==> src/rtl/uart_loader_pkg.sv <==
// Shared types and defaults for the UART program loader.
// State and TX-sequencer encodings, boot/ready byte defaults, bytes per imem word.
package uart_loader_pkg;

    localparam logic [7:0]  BOOT_BYTE_DEF  = 8'h99;
    localparam logic [7:0]  READY_BYTE_DEF = 8'hAA;
    localparam int unsigned WORD_BYTES     = 4;

    typedef enum logic [2:0] {
        SEND_BOOT,
        SIZE,
        PROG,
        SEND_SUM,
        SEND_READY,
        RUN,
        ERROR
    } state_t;

    typedef enum logic [1:0] {
        TX_IDLE,
        TX_START,
        TX_GUARD,
        TX_WAIT
    } tx_state_t;

endpackage

==> src/rtl/uart_tx_sequencer.sv <==
// Launches one byte on UART_TX: one-cycle tx_start, a guard cycle where tx_busy is
// ignored, then waits for tx_busy low. send_ack marks launch, send_done marks line free.
module uart_tx_sequencer
    import uart_loader_pkg::*;
(
    input  logic       clk,
    input  logic       reset,
    input  logic       send_req,
    input  logic [7:0] send_byte,
    input  logic       tx_busy,
    output logic       tx_start,
    output logic [7:0] tx_sdata,
    output logic       send_ack,
    output logic       send_done
);

    tx_state_t state, next_state;

    always_ff @(posedge clk) begin
        if (reset) begin
            state    <= TX_IDLE;
            tx_sdata <= '0;
        end else begin
            state <= next_state;
            if (send_ack) begin
                tx_sdata <= send_byte;
            end
        end
    end

    always_comb begin
        next_state = state;
        case (state)
            TX_IDLE:  if (send_req && !tx_busy) next_state = TX_START;
            TX_START: next_state = TX_GUARD;
            TX_GUARD: next_state = TX_WAIT;
            TX_WAIT:  if (!tx_busy) next_state = TX_IDLE;
            default:  next_state = TX_IDLE;
        endcase
    end

    always_comb begin
        tx_start  = (state == TX_START);
        send_ack  = (state == TX_IDLE) && send_req && !tx_busy;
        send_done = (state == TX_WAIT) && !tx_busy;
    end

endmodule

==> src/rtl/uart_program_loader.sv <==
// Boot sequencer: sends BOOT_BYTE, receives size and program into imem, sends READY_BYTE,
// then releases the core. Define UART_PROGRAM_LOADER_CHECKSUM_EN to send a byte sum first.
module uart_program_loader
    import uart_loader_pkg::*;
#(
    parameter int unsigned IMEM_ADDR_WIDTH = 14,
    parameter logic [7:0]  BOOT_BYTE       = BOOT_BYTE_DEF,
    parameter logic [7:0]  READY_BYTE      = READY_BYTE_DEF
) (
    input  logic                       clk,
    input  logic                       reset,
    input  logic [7:0]                 rx_rdata,
    input  logic                       rx_rdata_ready,
    input  logic                       rx_ferr,
    output logic [7:0]                 tx_sdata,
    output logic                       tx_start,
    input  logic                       tx_busy,
    output logic                       imem_we,
    output logic [IMEM_ADDR_WIDTH-1:0] imem_addr,
    output logic [31:0]                imem_wdata,
    output logic                       uart_owned,
    output logic                       core_run,
    output logic                       load_err
);

    localparam logic [32:0] CAPACITY = 33'(WORD_BYTES) << IMEM_ADDR_WIDTH;

`ifdef UART_PROGRAM_LOADER_CHECKSUM_EN
    localparam state_t AFTER_PROG = SEND_SUM;
    logic [7:0] sum;
`else
    localparam state_t AFTER_PROG = SEND_READY;
`endif

    state_t      state, next_state;
    logic [31:0] count;
    logic [31:0] size;
    logic [31:0] word_buf;
    logic        ready_sent;
    logic        send_req;
    logic [7:0]  send_byte;
    logic        send_ack;
    logic        send_done;
    logic        rx_ok;
    logic [1:0]  lane;
    logic        last_byte;
    logic [31:0] size_full;
    logic [31:0] word;

    assign rx_ok     = rx_rdata_ready && !rx_ferr;
    assign lane      = count[1:0];
    assign last_byte = (count == size - 32'd1);
    assign size_full = {rx_rdata, size[23:0]};
    // Upper lanes of word_buf are always zero, which gives the padding of a partial word.
    assign word      = word_buf | ({24'b0, rx_rdata} << {lane, 3'b000});

    uart_tx_sequencer u_tx_seq (
        .clk       (clk),
        .reset     (reset),
        .send_req  (send_req),
        .send_byte (send_byte),
        .tx_busy   (tx_busy),
        .tx_start  (tx_start),
        .tx_sdata  (tx_sdata),
        .send_ack  (send_ack),
        .send_done (send_done)
    );

    always_ff @(posedge clk) begin
        if (reset) begin
            state <= SEND_BOOT;
        end else begin
            state <= next_state;
        end
    end

    always_comb begin
        next_state = state;
        case (state)
            SEND_BOOT: if (send_ack) next_state = SIZE;
            SIZE: begin
                if (rx_rdata_ready) begin
                    if (rx_ferr) begin
                        next_state = ERROR;
                    end else if (lane == 2'd3) begin
                        if (size_full == 32'd0) begin
                            next_state = AFTER_PROG;
                        end else if ({1'b0, size_full} > CAPACITY) begin
                            next_state = ERROR;
                        end else begin
                            next_state = PROG;
                        end
                    end
                end
            end
            PROG: begin
                if (rx_rdata_ready) begin
                    if (rx_ferr) begin
                        next_state = ERROR;
                    end else if (last_byte) begin
                        next_state = AFTER_PROG;
                    end
                end
            end
`ifdef UART_PROGRAM_LOADER_CHECKSUM_EN
            SEND_SUM: if (send_ack) next_state = SEND_READY;
`endif
            // ready_sent keeps a trailing send_done from an earlier byte from ending this state.
            SEND_READY: if (ready_sent && send_done) next_state = RUN;
            default: next_state = state;
        endcase
    end

    always_comb begin
        uart_owned = 1'b1;
        core_run   = 1'b0;
        load_err   = 1'b0;
        send_req   = 1'b0;
        send_byte  = BOOT_BYTE;
        case (state)
            SEND_BOOT: send_req = 1'b1;
`ifdef UART_PROGRAM_LOADER_CHECKSUM_EN
            SEND_SUM: begin
                send_req  = 1'b1;
                send_byte = sum;
            end
`endif
            SEND_READY: begin
                send_req  = !ready_sent;
                send_byte = READY_BYTE;
            end
            RUN: begin
                uart_owned = 1'b0;
                core_run   = 1'b1;
            end
            ERROR: load_err = 1'b1;
            default: ;
        endcase
    end

    always_ff @(posedge clk) begin
        if (reset) begin
            count      <= '0;
            size       <= '0;
            word_buf   <= '0;
            ready_sent <= 1'b0;
            imem_we    <= 1'b0;
            imem_addr  <= '0;
            imem_wdata <= '0;
`ifdef UART_PROGRAM_LOADER_CHECKSUM_EN
            sum        <= '0;
`endif
        end else begin
            imem_we <= 1'b0;
            if (state == SEND_READY && send_ack) begin
                ready_sent <= 1'b1;
            end
            case (state)
                SIZE: begin
                    if (rx_ok) begin
                        size[{lane, 3'b000} +: 8] <= rx_rdata;
                        count    <= (lane == 2'd3) ? '0 : count + 32'd1;
                        word_buf <= '0;
                    end
                end
                PROG: begin
                    if (rx_ok) begin
                        count <= count + 32'd1;
`ifdef UART_PROGRAM_LOADER_CHECKSUM_EN
                        sum   <= sum + rx_rdata;
`endif
                        if (lane == 2'd3 || last_byte) begin
                            imem_we    <= 1'b1;
                            imem_addr  <= count[IMEM_ADDR_WIDTH+1:2];
                            imem_wdata <= word;
                            word_buf   <= '0;
                        end else begin
                            word_buf <= word;
                        end
                    end
                end
                default: ;
            endcase
        end
    end

endmodule
==> config.mk <==
export PLATFORM = ihp-sg13g2
export DESIGN_NAME = uart_program_loader
export DESIGN_NICKNAME = d
export VERILOG_FILES = /design/src/rtl/uart_loader_pkg.sv /design/src/rtl/uart_tx_sequencer.sv /design/src/rtl/uart_program_loader.sv
export SDC_FILE = /design/constraint.sdc
export NUM_CORES = 1
export LEC_CHECK = 0
export ABC_CLOCK_PERIOD_IN_PS = 2600
export BUFFER_PORTS_ARGS = -buffer_cell sg13g2_buf_2
export CORE_UTILIZATION = 62
export DETAILED_ROUTE_END_ITERATION = 6
export PLACE_DENSITY = 0.86
export SLEW_MARGIN = 20
export SYNTH_ARGS = -nofsm -noshare
export SYNTH_HDL_FRONTEND = slang
export SYNTH_SLANG_ARGS = --single-unit
export TNS_END_PERCENT = 50
==> constraint.sdc <==
create_clock -name clk -period 2.6 [get_ports clk]
set_clock_uncertainty 0.05 [all_clocks]
set_input_delay 0.52 -clock clk [delete_from_list [all_inputs] [get_ports clk]]
set_output_delay 0.52 -clock clk [all_outputs]
set_load 0.005 [all_outputs]
==> results of run 1 <==
cell usage in the layout (no fill, tap or decap), types with 6 or more instances in the layout:
| master | n |
|---|---|
| a21oi_1 | 165 |
| dfrbpq_1 | 152 |
| tiehi | 152 |
| buf_1 | 141 |
| nand2_1 | 95 |
| buf_2 | 80 |
| nor3_1 | 77 |
| or2_1 | 75 |
| nand3_1 | 71 |
| nor2_1 | 68 |
| nor2b_1 | 63 |
| and2_1 | 63 |
| o21ai_1 | 62 |
| or4_1 | 50 |
| nand2b_1 | 34 |
| buf_8 | 33 |
| a21oi_2 | 30 |
| inv_1 | 29 |
| xor2_1 | 28 |
| xnor2_1 | 27 |
| nor4_1 | 21 |
| nand4_1 | 19 |
| buf_16 | 16 |
| and4_1 | 12 |
| and3_1 | 6 |
| a22oi_1 | 6 |
report_power, final:
part / total, mW / internal [mW] / switching [mW]
Sequential: 3.25 / 3.22 / 0.0304
Clock: 2.66 / 1.83 / 0.824
Combinational: 0.543 / 0.178 / 0.365
worst paths after layout:
check,startpoint,end,slack (ps),cells after the start
setup reg to reg,size[12]$_SDFFE_PP0P_,imem_wdata[8]$_SDFFE_PP0P_,140,12
hold / removal,ready_sent$_SDFFE_PP0P_,ready_sent$_SDFFE_PP0P_,230,2
hold reg to reg,ready_sent$_SDFFE_PP0P_,ready_sent$_SDFFE_PP0P_,230,2
setup / recovery,size[12]$_SDFFE_PP0P_,imem_wdata[8]$_SDFFE_PP0P_,140,12
state kept, by name, indices dropped and copies added, names as in the netlist:
name and flops:
count 32, imem_wdata 32, size 32, word_buf 32, imem_addr 14, state 3, u_tx_seq.tx_sdata 3, u_tx_seq.state 2
imem_we 1, ready_sent 1
per-layer routing:
| layer | up-vias | track usage | wire (um) |
|---|---|---|---|
| Metal1 | 5062 | - | - |
| Metal2 | 4575 | 0.310 | 20700 |
| Metal3 | 448 | 0.173 | 16400 |
| Metal4 | 11 | 0.00300 | 2340 |
| Metal5 | - | 0 | 76 |
tightest hold or removal path, delay by kind of cell, from the launching register on:
family | cells | cell delay (ps)
AO/OA/AOI/OAI | 1 | 50
flip-flops | 1 | 170
AND/OR/NAND/NOR | 1 | 30
cells by family after synthesis:
| logic type | after synthesis | share of synthesized area |
|---|---|---|
| buffers and inverters | 174 | 0.0921 |
| XOR/XNOR | 55 | 0.0420 |
| multiplexers | 2 | 0.00191 |
| other | 2 | 0.000764 |
| flip-flops | 152 | 0.392 |
| AND/OR/NAND/NOR | 669 | 0.331 |
| AO/OA/AOI/OAI | 270 | 0.140 |
final cells by class:
type / count / area (um^2)
repair buffers: 224 / 1790
tie cells: 154 / 1120
clock buffers: 49 / 1500
clock inverters: 8 / 43.5
flip-flops and latches: 152 / 7450
fillers: 1386 / 7910
multi-input cells: 996 / 9790
inverters: 21 / 114
metrics by stage:
step,util,setup slack (ps)
final,0.734,143
after global routing,0.734,7.19
after CTS,0.734,255
after detailed placement,0.682,292
after global placement,0.682,343
after floorplan,-,655
==> qor.yml, run 1 <==
placed_cell_area_um2: 20300
cts_inserted_buffers: 49
drc_errors: 0
synth_commonest_cells: "a21oi_1, dfrbpq_1, buf_1"
via_count: 10100
placed_cells: 1547
netlist.area_leader.share: 0.392
start_util: 0.639
drive_above_1_share: 0.105
tightest_slew_ps: 436
leakagePower_nw: 618
critPathSlowestCell: "nor4_1"
final_cell_area_um2: 21800
cts-htree-levels: 5
cts_max_path_buffers: 3
synthDistinctLibCells: 36
ant_nets: 0
fmax_ghz: 0.407
coreArea_um2: 29700
cts.repair.resized: 0
io_pins: 72
hpwl_mm: 30.1
fin_crit_ps: 2460
die_w_um: 210
drv_fanout: 1
path_cells: "nor4_1 -> buf_1 -> nand3_1 -> nor2_1 -> nand4_1 -> a21oi_1 -> nand4_1 -> buf_2 -> buf_1 -> buf_4 -> or4_1 -> nand3_1"
rows: 45
rsz0062_at_grt: "no"
synth.avg_cell_area_um2: 14.4
violations: "max-fanout violations"
area_growth_pct: 14.8
num_antenna_cells: 0
clk_pin_slew_ps: 30
critPathBufInv: 4
finalSetupTns_ps: 0
peakVddDrop_uv: 8320
hold_ws_ps: 233
hold_buffers: 0
cts_root_buf: "buf_8"
critPathKind: "flip-flop to flip-flop"
portBuffers: 69
maxCapViolCount: 0
final.period_utilization: 0.945
synth_flop_cell: "dfrbpq_1"
taps: 0
status: "finished, violations left"
drt-initial-drc-count: 586
viasPerCell: 6.29
ys_ff_latch: 152
final_nets: 1611
finalSetupViolCount: 0
cp_slowest_stage_delay_ps: 340
cts.sinks: 152
start_kind: "flip-flop"
crit_arrival_ps: 2660
final_cells: 1604
wl_per_cell_um: 24.7
yosysSeqAreaShare: 0.392
die_h_um: 210
globalplace.congestion: 0.556
dr.pass1.iters: 5
min_path_type: "flip-flop to flip-flop"
clkLatencyLatePin_ps: 370
power_density_nw_per_um2: 296
yosys_warnings: 1
synth_area_leaders: "dfrbpq_1, a21oi_1, buf_1"
total_power_mw: 6.45
grt_max_degree: 17
slew_violations: 0
synth.most_common_cell: "a21oi_1"
grt_pass1_wl_mm: 62.5
cts_setup_buffers: 0
endpoint_kind: "flip-flop"
die-area_um2: 44100
synth_largest_area_cell: "dfrbpq_1"
grt_usage: 0.118
syn_area_um2: 19000
path_delay_family: "simple AND/OR/NAND/NOR gates"
grt-ovfl-total: 0
grt_pass1_vias: 9724
critPathMaxFanout: 8
antenna_found_initial: 0
syn-instance-count: 1324
cts_tree: "done"
drt-total-wl_mm: 39.5
max-slew-margin-rel: 0.826
required_ps: 2800
hold_viol_final: 0
No activity file was read; power rests on OpenSTA's default activity.
==> run 2, diff against run 1 <==
Settings changed: ABC_AREA set to 1, CORE_UTILIZATION 62 to 60, PLACE_DENSITY 0.86 to 0.85.
==> run 2 against run 1 <==
Net effect: the run ends with max-fanout violations, negative setup slack unresolved; worst hold slack better by 14 ps; sequential share of layout area is 5.1 points higher; sequential power is 2% higher; clock power hardly changed; combinational power is 120% higher; first-iteration DRC count is 16% lower; synthesized area is 22% lower; critical endpoint is now imem_addr[13]$_SDFFE_PP0P_; largest cell class is now registers; highest routed layer unchanged.
==> qor.yml, run 2 <==
antenna_found_initial: 0  # unchanged
critPathMaxFanout: 7  # -1
wl_per_cell_um: 22.3  # -9.7%
globalplace.congestion: 0.476  # -14%
critPathKind: "flip-flop to flip-flop"
crit_arrival_ps: 3070  # +410 ps
cp_slowest_stage_delay_ps: 220  # -120 ps
status: "finished, violations left"
netlist.area_leader.share: 0.500  # +0.108
via_count: 7718  # -24%
placed_cells: 1307  # -16%
dr.pass1.iters: 5  # unchanged
power_density_nw_per_um2: 377  # +27%
hpwl_mm: 21.2  # -29%
drv_fanout: 1  # unchanged
drt-initial-drc-count: 494  # -16%
leakagePower_nw: 475  # -23%
fin_crit_ps: 2900  # +441 ps
final_cell_mix: "nor2_1, tiehi, dfrbpq_1, nand2_1, inv_1"
maxCapViolCount: 0  # unchanged
area_growth_pct: 27.5
min_path_type: "flip-flop to flip-flop"
coreArea_um2: 24300  # -18%
cts_root_buf: "buf_8"
portBuffers: 69  # unchanged
die_h_um: 193  # -8.3%
finalSetupViolCount: 82  # +82
drc_errors: 0  # unchanged
metal3WireLength_mm: 12.2  # -26%
hold_buffers: 0  # unchanged
io_pins: 72  # unchanged
rsz0062_at_grt: "yes"
violations: "max-fanout violations, negative setup slack"
grt-ovfl-total: 0  # unchanged
grt_pass1_vias: 7318  # -25%
final_nets: 1383  # -14%
synth_largest_area_cell: "dfrbpq_1"
grt_max_degree: 17  # unchanged
cts_max_path_buffers: 3  # unchanged
total_power_mw: 7.16  # +11%
synthDistinctLibCells: 29  # -19%
post-route-util: 0.780  # +0.0465
tightest_slew_ps: 355  # -81.1 ps
clk_pin_slew_ps: 30  # about the same
cts_tree: "done"
path_cells: "nor2_2 -> nand4_1 -> nor3_2 -> nand4_1 -> nor3_2 -> buf_1 -> nand3_1 -> inv_1 -> nand3_1 -> a21oi_1 -> xnor2_1 -> nand3_1 -> nor3_2 -> nand3_1 -> buf_4 -> a21oi_2 -> buf_8 -> buf_16 -> nor2_1 -> nor2_1"
n_fill_cell: 985  # -29%
synth_commonest_cells: "nor2_1, dfrbpq_1, nand2_1"
drt-total-wl_mm: 30.6  # -23%
ant_nets: 0  # unchanged
fmax_ghz: 0.345  # -15%
multi_input_area_um2: 6390  # -35%
setup_ws_ps: -298  # -441 ps
finalSetupTns_ps: -12650  # -12650 ps
final-seq-area_um2: 7450  # about the same
peakVddDrop_uv: 4870  # -41%
final_cells: 1376  # -14%
synth.most_common_cell: "nor2_1"
cts_inserted_buffers: 49  # unchanged
max-slew-margin-rel: 0.858  # +0.0323
yosys_warnings: 1  # unchanged
grt_pass1_wl_mm: 45.7  # -27%
ys_ff_latch: 152  # unchanged
synth.avg_cell_area_um2: 14.3  # -0.35%
synth_area_leaders: "dfrbpq_1, nor2_1, nand2_1"
yosysSeqAreaShare: 0.500  # +0.108
start_util: 0.612  # -0.0273
placed_cell_area_um2: 16900  # -16%
syn-instance-count: 1041  # -21%
syn_area_um2: 14900  # -22%
critPathSlowestCell: "nand4_1"
cp_common_cell: "nand3_1"
start_kind: "flip-flop"
final_cell_area_um2: 19000  # -13%
cts-htree-levels: 5  # unchanged
num_antenna_cells: 0  # unchanged
hold_viol_final: 0  # unchanged
rows: 41  # -8.9%
critPathBufInv: 5  # +1
slew_violations: 0  # unchanged
path_delay_family: "simple AND/OR/NAND/NOR gates"
die-area_um2: 37100  # -16%
die_w_um: 193  # -8.3%
viasPerCell: 5.61  # -11%
required_ps: 2770  # -30 ps
wl_metal2_mm: 16.7  # -19%
metal4_length_mm: 1.76  # -25%
grt_usage: 0.105  # -0.0123
endpoint_kind: "flip-flop"
mostFrequentLayoutCell: "nor2_1"
drive_above_1_share: 0.156  # +0.0508
synth_flop_cell: "dfrbpq_1"
final.period_utilization: 1.11  # +0.169
cts.sinks: 152  # unchanged
clkLatencyLatePin_ps: 370  # about the same
taps: 0  # unchanged
-- run 2: cell types whose count changed after synthesis, moves of 38 or more --
cell,delta
nor2_1,+140
and2_1,-59
a21oi_1,-79
nand2_1,+56
nor3_1,-38
buf_1,-61
inv_1,+74
or2_1,-75
or4_1,-50
nor2b_1,-58
-- run 2: stage by stage --
step	hold WS [ps]	setup slack [ps]
6_report	247	-298
5_1_grt	261	-470
4_1_cts	251	21.1
3_5_place_dp	243	-68.2
3_3_place_gp	234	-0.630
2_1_floorplan	225	177
-- run 2: area by class of cell --
type                       instances  share of cell area
clock buffer                      49              0.0792
clock inverter                     8             0.00229
inverter                          96              0.0277
multi-input combinational        727               0.337
sequential                       152               0.392
tie                              154              0.0589
timing repair buffer             190               0.103
-- run 2: path summary, 6_finish.rpt --
path	start	to	slack, ps	cells after the start
worst min register to register	imem_addr[2]$_SDFFE_PP0P_	imem_addr[2]$_SDFFE_PP0P_	250	2
worst min-delay path	imem_addr[2]$_SDFFE_PP0P_	imem_addr[2]$_SDFFE_PP0P_	250	2
worst max register to register	size[0]$_SDFFE_PP0P_	imem_addr[13]$_SDFFE_PP0P_	-300	20
worst max-delay path	size[0]$_SDFFE_PP0P_	imem_addr[13]$_SDFFE_PP0P_	-300	20
-- run 2: timing repair --
action / 4_1_cts / 5_1_grt
resized for setup: 1 / 72
setup buffers: 3 / 9
endpoints found under the hold margin: 0 / 0
endpoints found under the setup margin: 75 / 82
pin swaps: 2 / 42
-- run 2: power by group --
part	switching [mW]	internal, mW
logic	0.734	0.452
clock network	0.817	1.83
registers	0.0460	3.27
total	1.60	5.56
-- run 2: layer usage --
layer / vias to the layer above / global-route usage / part of all wire
Metal1: 4007 / - / -
Metal2: 3420 / 0.274 / 0.54
Metal3: 287 / 0.157 / 0.40
Metal4: 4 / 0.00265 / 0.057
Metal5: - / 0 / 0.00059
-- run 2: worst register-to-register path, stage by stage (launching register included) --
cell	delay, ps
dfrbpq_1	200
nor2_2	80
nand4_1	220
nor3_2	170
nand4_1	180
nor3_2	180
buf_1	130
nand3_1	150
inv_1	60
nand3_1	100
a21oi_1	140
xnor2_1	140
nand3_1	120
nor3_2	110
nand3_1	90
buf_4	110
a21oi_2	110
buf_8	140
buf_16	100
nor2_1	40
nor2_1	140
-- run 2: kinds of logic (layout without fill, tap and decap cells) --
logic type / count (synthesis) / after routing / share of synthesized area
AND/OR/NAND/NOR: 524 / 524 / 0.280
flip-flops: 152 / 152 / 0.500
XOR/XNOR: 29 / 29 / 0.0283
AO/OA/AOI/OAI: 174 / 174 / 0.109
buffers and inverters: 160 / 343 / 0.0813
other: 2 / 154 / 0.000975
==> run 3, diff against run 2 <==
--- a/config.mk
+++ b/config.mk
@@ -10,3 +10,5 @@
 export BUFFER_PORTS_ARGS = -buffer_cell sg13g2_buf_2
+export CORE_MARGIN = 17
 export CORE_UTILIZATION = 60
+export CTS_CLUSTER_SIZE = 5
 export DETAILED_ROUTE_END_ITERATION = 6
--- a/constraint.sdc
+++ b/constraint.sdc
@@ -4,2 +4,2 @@
 set_output_delay 0.52 -clock clk [all_outputs]
-set_load 0.005 [all_outputs]
+set_load 0.05 [all_outputs]
==> run 3 against run 2 <==
Net effect: the run still ends with max-fanout violations, negative setup slack unresolved; maximum frequency increased by 7.3%; core utilization increased by 1.4 points; worst hold slack improved by 1.7 ps; global-route usage increased by 0.38 points; first-iteration DRC count increased by 25%; clock-buffer cell count unchanged; cell area increased by 1.8%; largest power group unchanged.
==> qor.yml, run 3 (synthesized netlist as in run 2, its figures left out) <==
grt_usage: 0.109  # +0.00378
num_antenna_cells: 0  # unchanged
hold_buffers: 0  # unchanged
tightest_slew_ps: 351  # -4.11 ps
wl_metal2_mm: 16.5  # -0.88%
drc_errors: 0  # unchanged
cts-htree-levels: 5  # unchanged
setup_ws_ps: -101  # +197 ps
grt_max_degree: 17  # unchanged
fmax_ghz: 0.370  # +7.3%
endpoint_kind: "flip-flop"
grt-ovfl-total: 0  # unchanged
ant_nets: 0  # unchanged
crit_arrival_ps: 2900  # -170 ps
start_util: 0.612  # unchanged
die-area_um2: 36700  # -1.0%
cts.sinks: 152  # unchanged
drv_fanout: 1  # unchanged
via_count: 7987  # +3.5%
mostFrequentLayoutCell: "nor2_1"
grt_pass1_vias: 7453  # +1.8%
cts_inserted_buffers: 49  # unchanged
hpwl_mm: 21.7  # +2.2%
power_density_nw_per_um2: 380  # +0.88%
violations: "max-fanout violations, negative setup slack"
final-seq-area_um2: 7450  # about the same
finalSetupViolCount: 78  # -4.9%
antenna_found_initial: 0  # unchanged
final_nets: 1400  # +1.2%
peakVddDrop_uv: 12800  # +160%
clkPwrFrac: 0.360  # -0.010
metal4_length_mm: 2.24  # +27%
area_growth_pct: 29.8
critPathKind: "flip-flop to flip-flop"
io_pins: 72  # unchanged
critPathMaxFanout: 7  # unchanged
comb_power_share: 0.188  # +0.022
leakagePower_nw: 469  # -1.2%
status: "finished, violations left"
required_ps: 2800  # +30 ps
drt-initial-drc-count: 618  # +25%
final_cell_area_um2: 19300  # +1.8%
start_kind: "flip-flop"
portBuffers: 69  # unchanged
seqPwrFrac: 0.452  # -0.012
clk_pin_slew_ps: 30  # about the same
grt_pass1_wl_mm: 46.7  # +2.3%
swShare: 0.235  # +0.0115
final_cell_mix: "nor2_1, dfrbpq_1, tiehi, nand2_1, inv_1"
die_w_um: 192  # -0.52%
taps: 0  # unchanged
dr.pass1.iters: 5  # unchanged
rows: 41  # unchanged
globalplace.congestion: 0.492  # +3.5%
cts_max_path_buffers: 3  # unchanged
final_cells: 1393  # +1.2%
viasPerCell: 5.73  # +2.2%
slew_violations: 0  # unchanged
cts_root_buf: "buf_8"
coreArea_um2: 24300  # unchanged
drive_above_1_share: 0.169  # +0.0139
maxCapViolCount: 0  # unchanged
p_switching_mw: 1.73  # +8.0%
multi_input_area_um2: 6450  # +0.97%
metal3WireLength_mm: 12.5  # +2.9%
final.period_utilization: 1.04  # -0.0757
max-slew-margin-rel: 0.860  # +0.00164
wl_per_cell_um: 22.5  # +1.3%
placed_cell_area_um2: 16900  # about the same
fin_crit_ps: 2700  # -197 ps
min_path_type: "flip-flop to flip-flop"
placed_cells: 1310  # +0.23%
cts_tree: "done"
clkLatencyLatePin_ps: 370  # about the same
n_fill_cell: 911  # -7.5%
drt-total-wl_mm: 31.4  # +2.5%
p_int_mw: 5.62  # +1.2%
rsz0062_at_grt: "yes"
hold_viol_final: 0  # unchanged
die_h_um: 192  # -0.52%
==> run 3: cell count changes in the layout (fill, tap and decap cells not counted), moves of 6 or more <==
cell	previous run	this run
nand2_1	143	129
nand2_2	14	28
buf_1	89	98
buf_8	46	52
==> run 3: cell type report <==
| cell class | instances | share of cell area |
|---|---|---|
| Clock buffer | 49 | 0.0778 |
| Inverter | 96 | 0.0272 |
| Multi-Input combinational cell | 727 | 0.334 |
| Tie cell | 154 | 0.0578 |
| Clock inverter | 8 | 0.00225 |
| Timing Repair Buffer | 207 | 0.116 |
| Sequential cell | 152 | 0.385 |
==> run 3: worst paths after layout <==
path                            slack, ps  depth (start not counted)                 startpoint                        end
worst max-delay path                 -100                         26       size[0]$_SDFFE_PP0P_  word_buf[22]$_SDFFE_PP0P_
worst min register to register        250                          2  imem_addr[5]$_SDFFE_PP0P_  imem_addr[5]$_SDFFE_PP0P_
worst max register to register       -100                         26       size[0]$_SDFFE_PP0P_  word_buf[22]$_SDFFE_PP0P_
worst min-delay path                  250                          2  imem_addr[5]$_SDFFE_PP0P_  imem_addr[5]$_SDFFE_PP0P_
==> run 3: through the flow <==
stage               worst slack [ps]  TNS (ps)   util  power [mW]  hold WS [ps]
global placement                14.8         0  0.697        4.43           235
floorplan                        177         0      -        4.20           225
finish                          -101     -4480  0.795        7.35           249
detailed placement             -81.6     -3120  0.697        4.46           244
CTS                            -1.83     -3.41  0.768        7.18           252
global route                    -316    -21990  0.795        7.60           264
==> run 3: what timing repair did <==
action	in CTS	in global routing
resized for setup	11	95
setup endpoints to repair	82	82
setup buffers	19	10
pin swaps	10	27
==> run 3: per-layer routing <==
layer,vias up,part of all wire,track usage
Metal1,4045,-,-
Metal2,3567,0.53,0.288
Metal3,371,0.40,0.158
Metal4,4,0.071,0.00340
Metal5,-,0.0032,0.00125
==> run 3: critical path: stages, from the launching register on <==
cell	delay (ps)
dfrbpq_1	180
nor2_2	90
buf_1	80
buf_1	80
nand3_1	110
nor2_1	150
nand3_1	150
nand2_1	80
xnor2_1	100
nand2_2	70
nor2_2	70
nand2_2	50
nor2_2	60
nand2_2	60
nor2_2	70
nand3_1	110
nor3_2	120
nand3_1	100
nor3_2	110
nand3_1	100
buf_4	110
nand2_2	70
nor2_2	60
nor2_2	100
buf_8	130
buf_2	80
nor2_1	40
==> run 3: power by group through the flow <==
stage	logic [mW]	clock network (mW)	registers (mW)
after floorplan	0.855	0	3.34
after global placement	1.08	0	3.34
after detailed placement	1.12	0	3.34
after CTS	1.22	2.65	3.32
after global routing	1.50	2.77	3.33
final	1.39	2.64	3.32
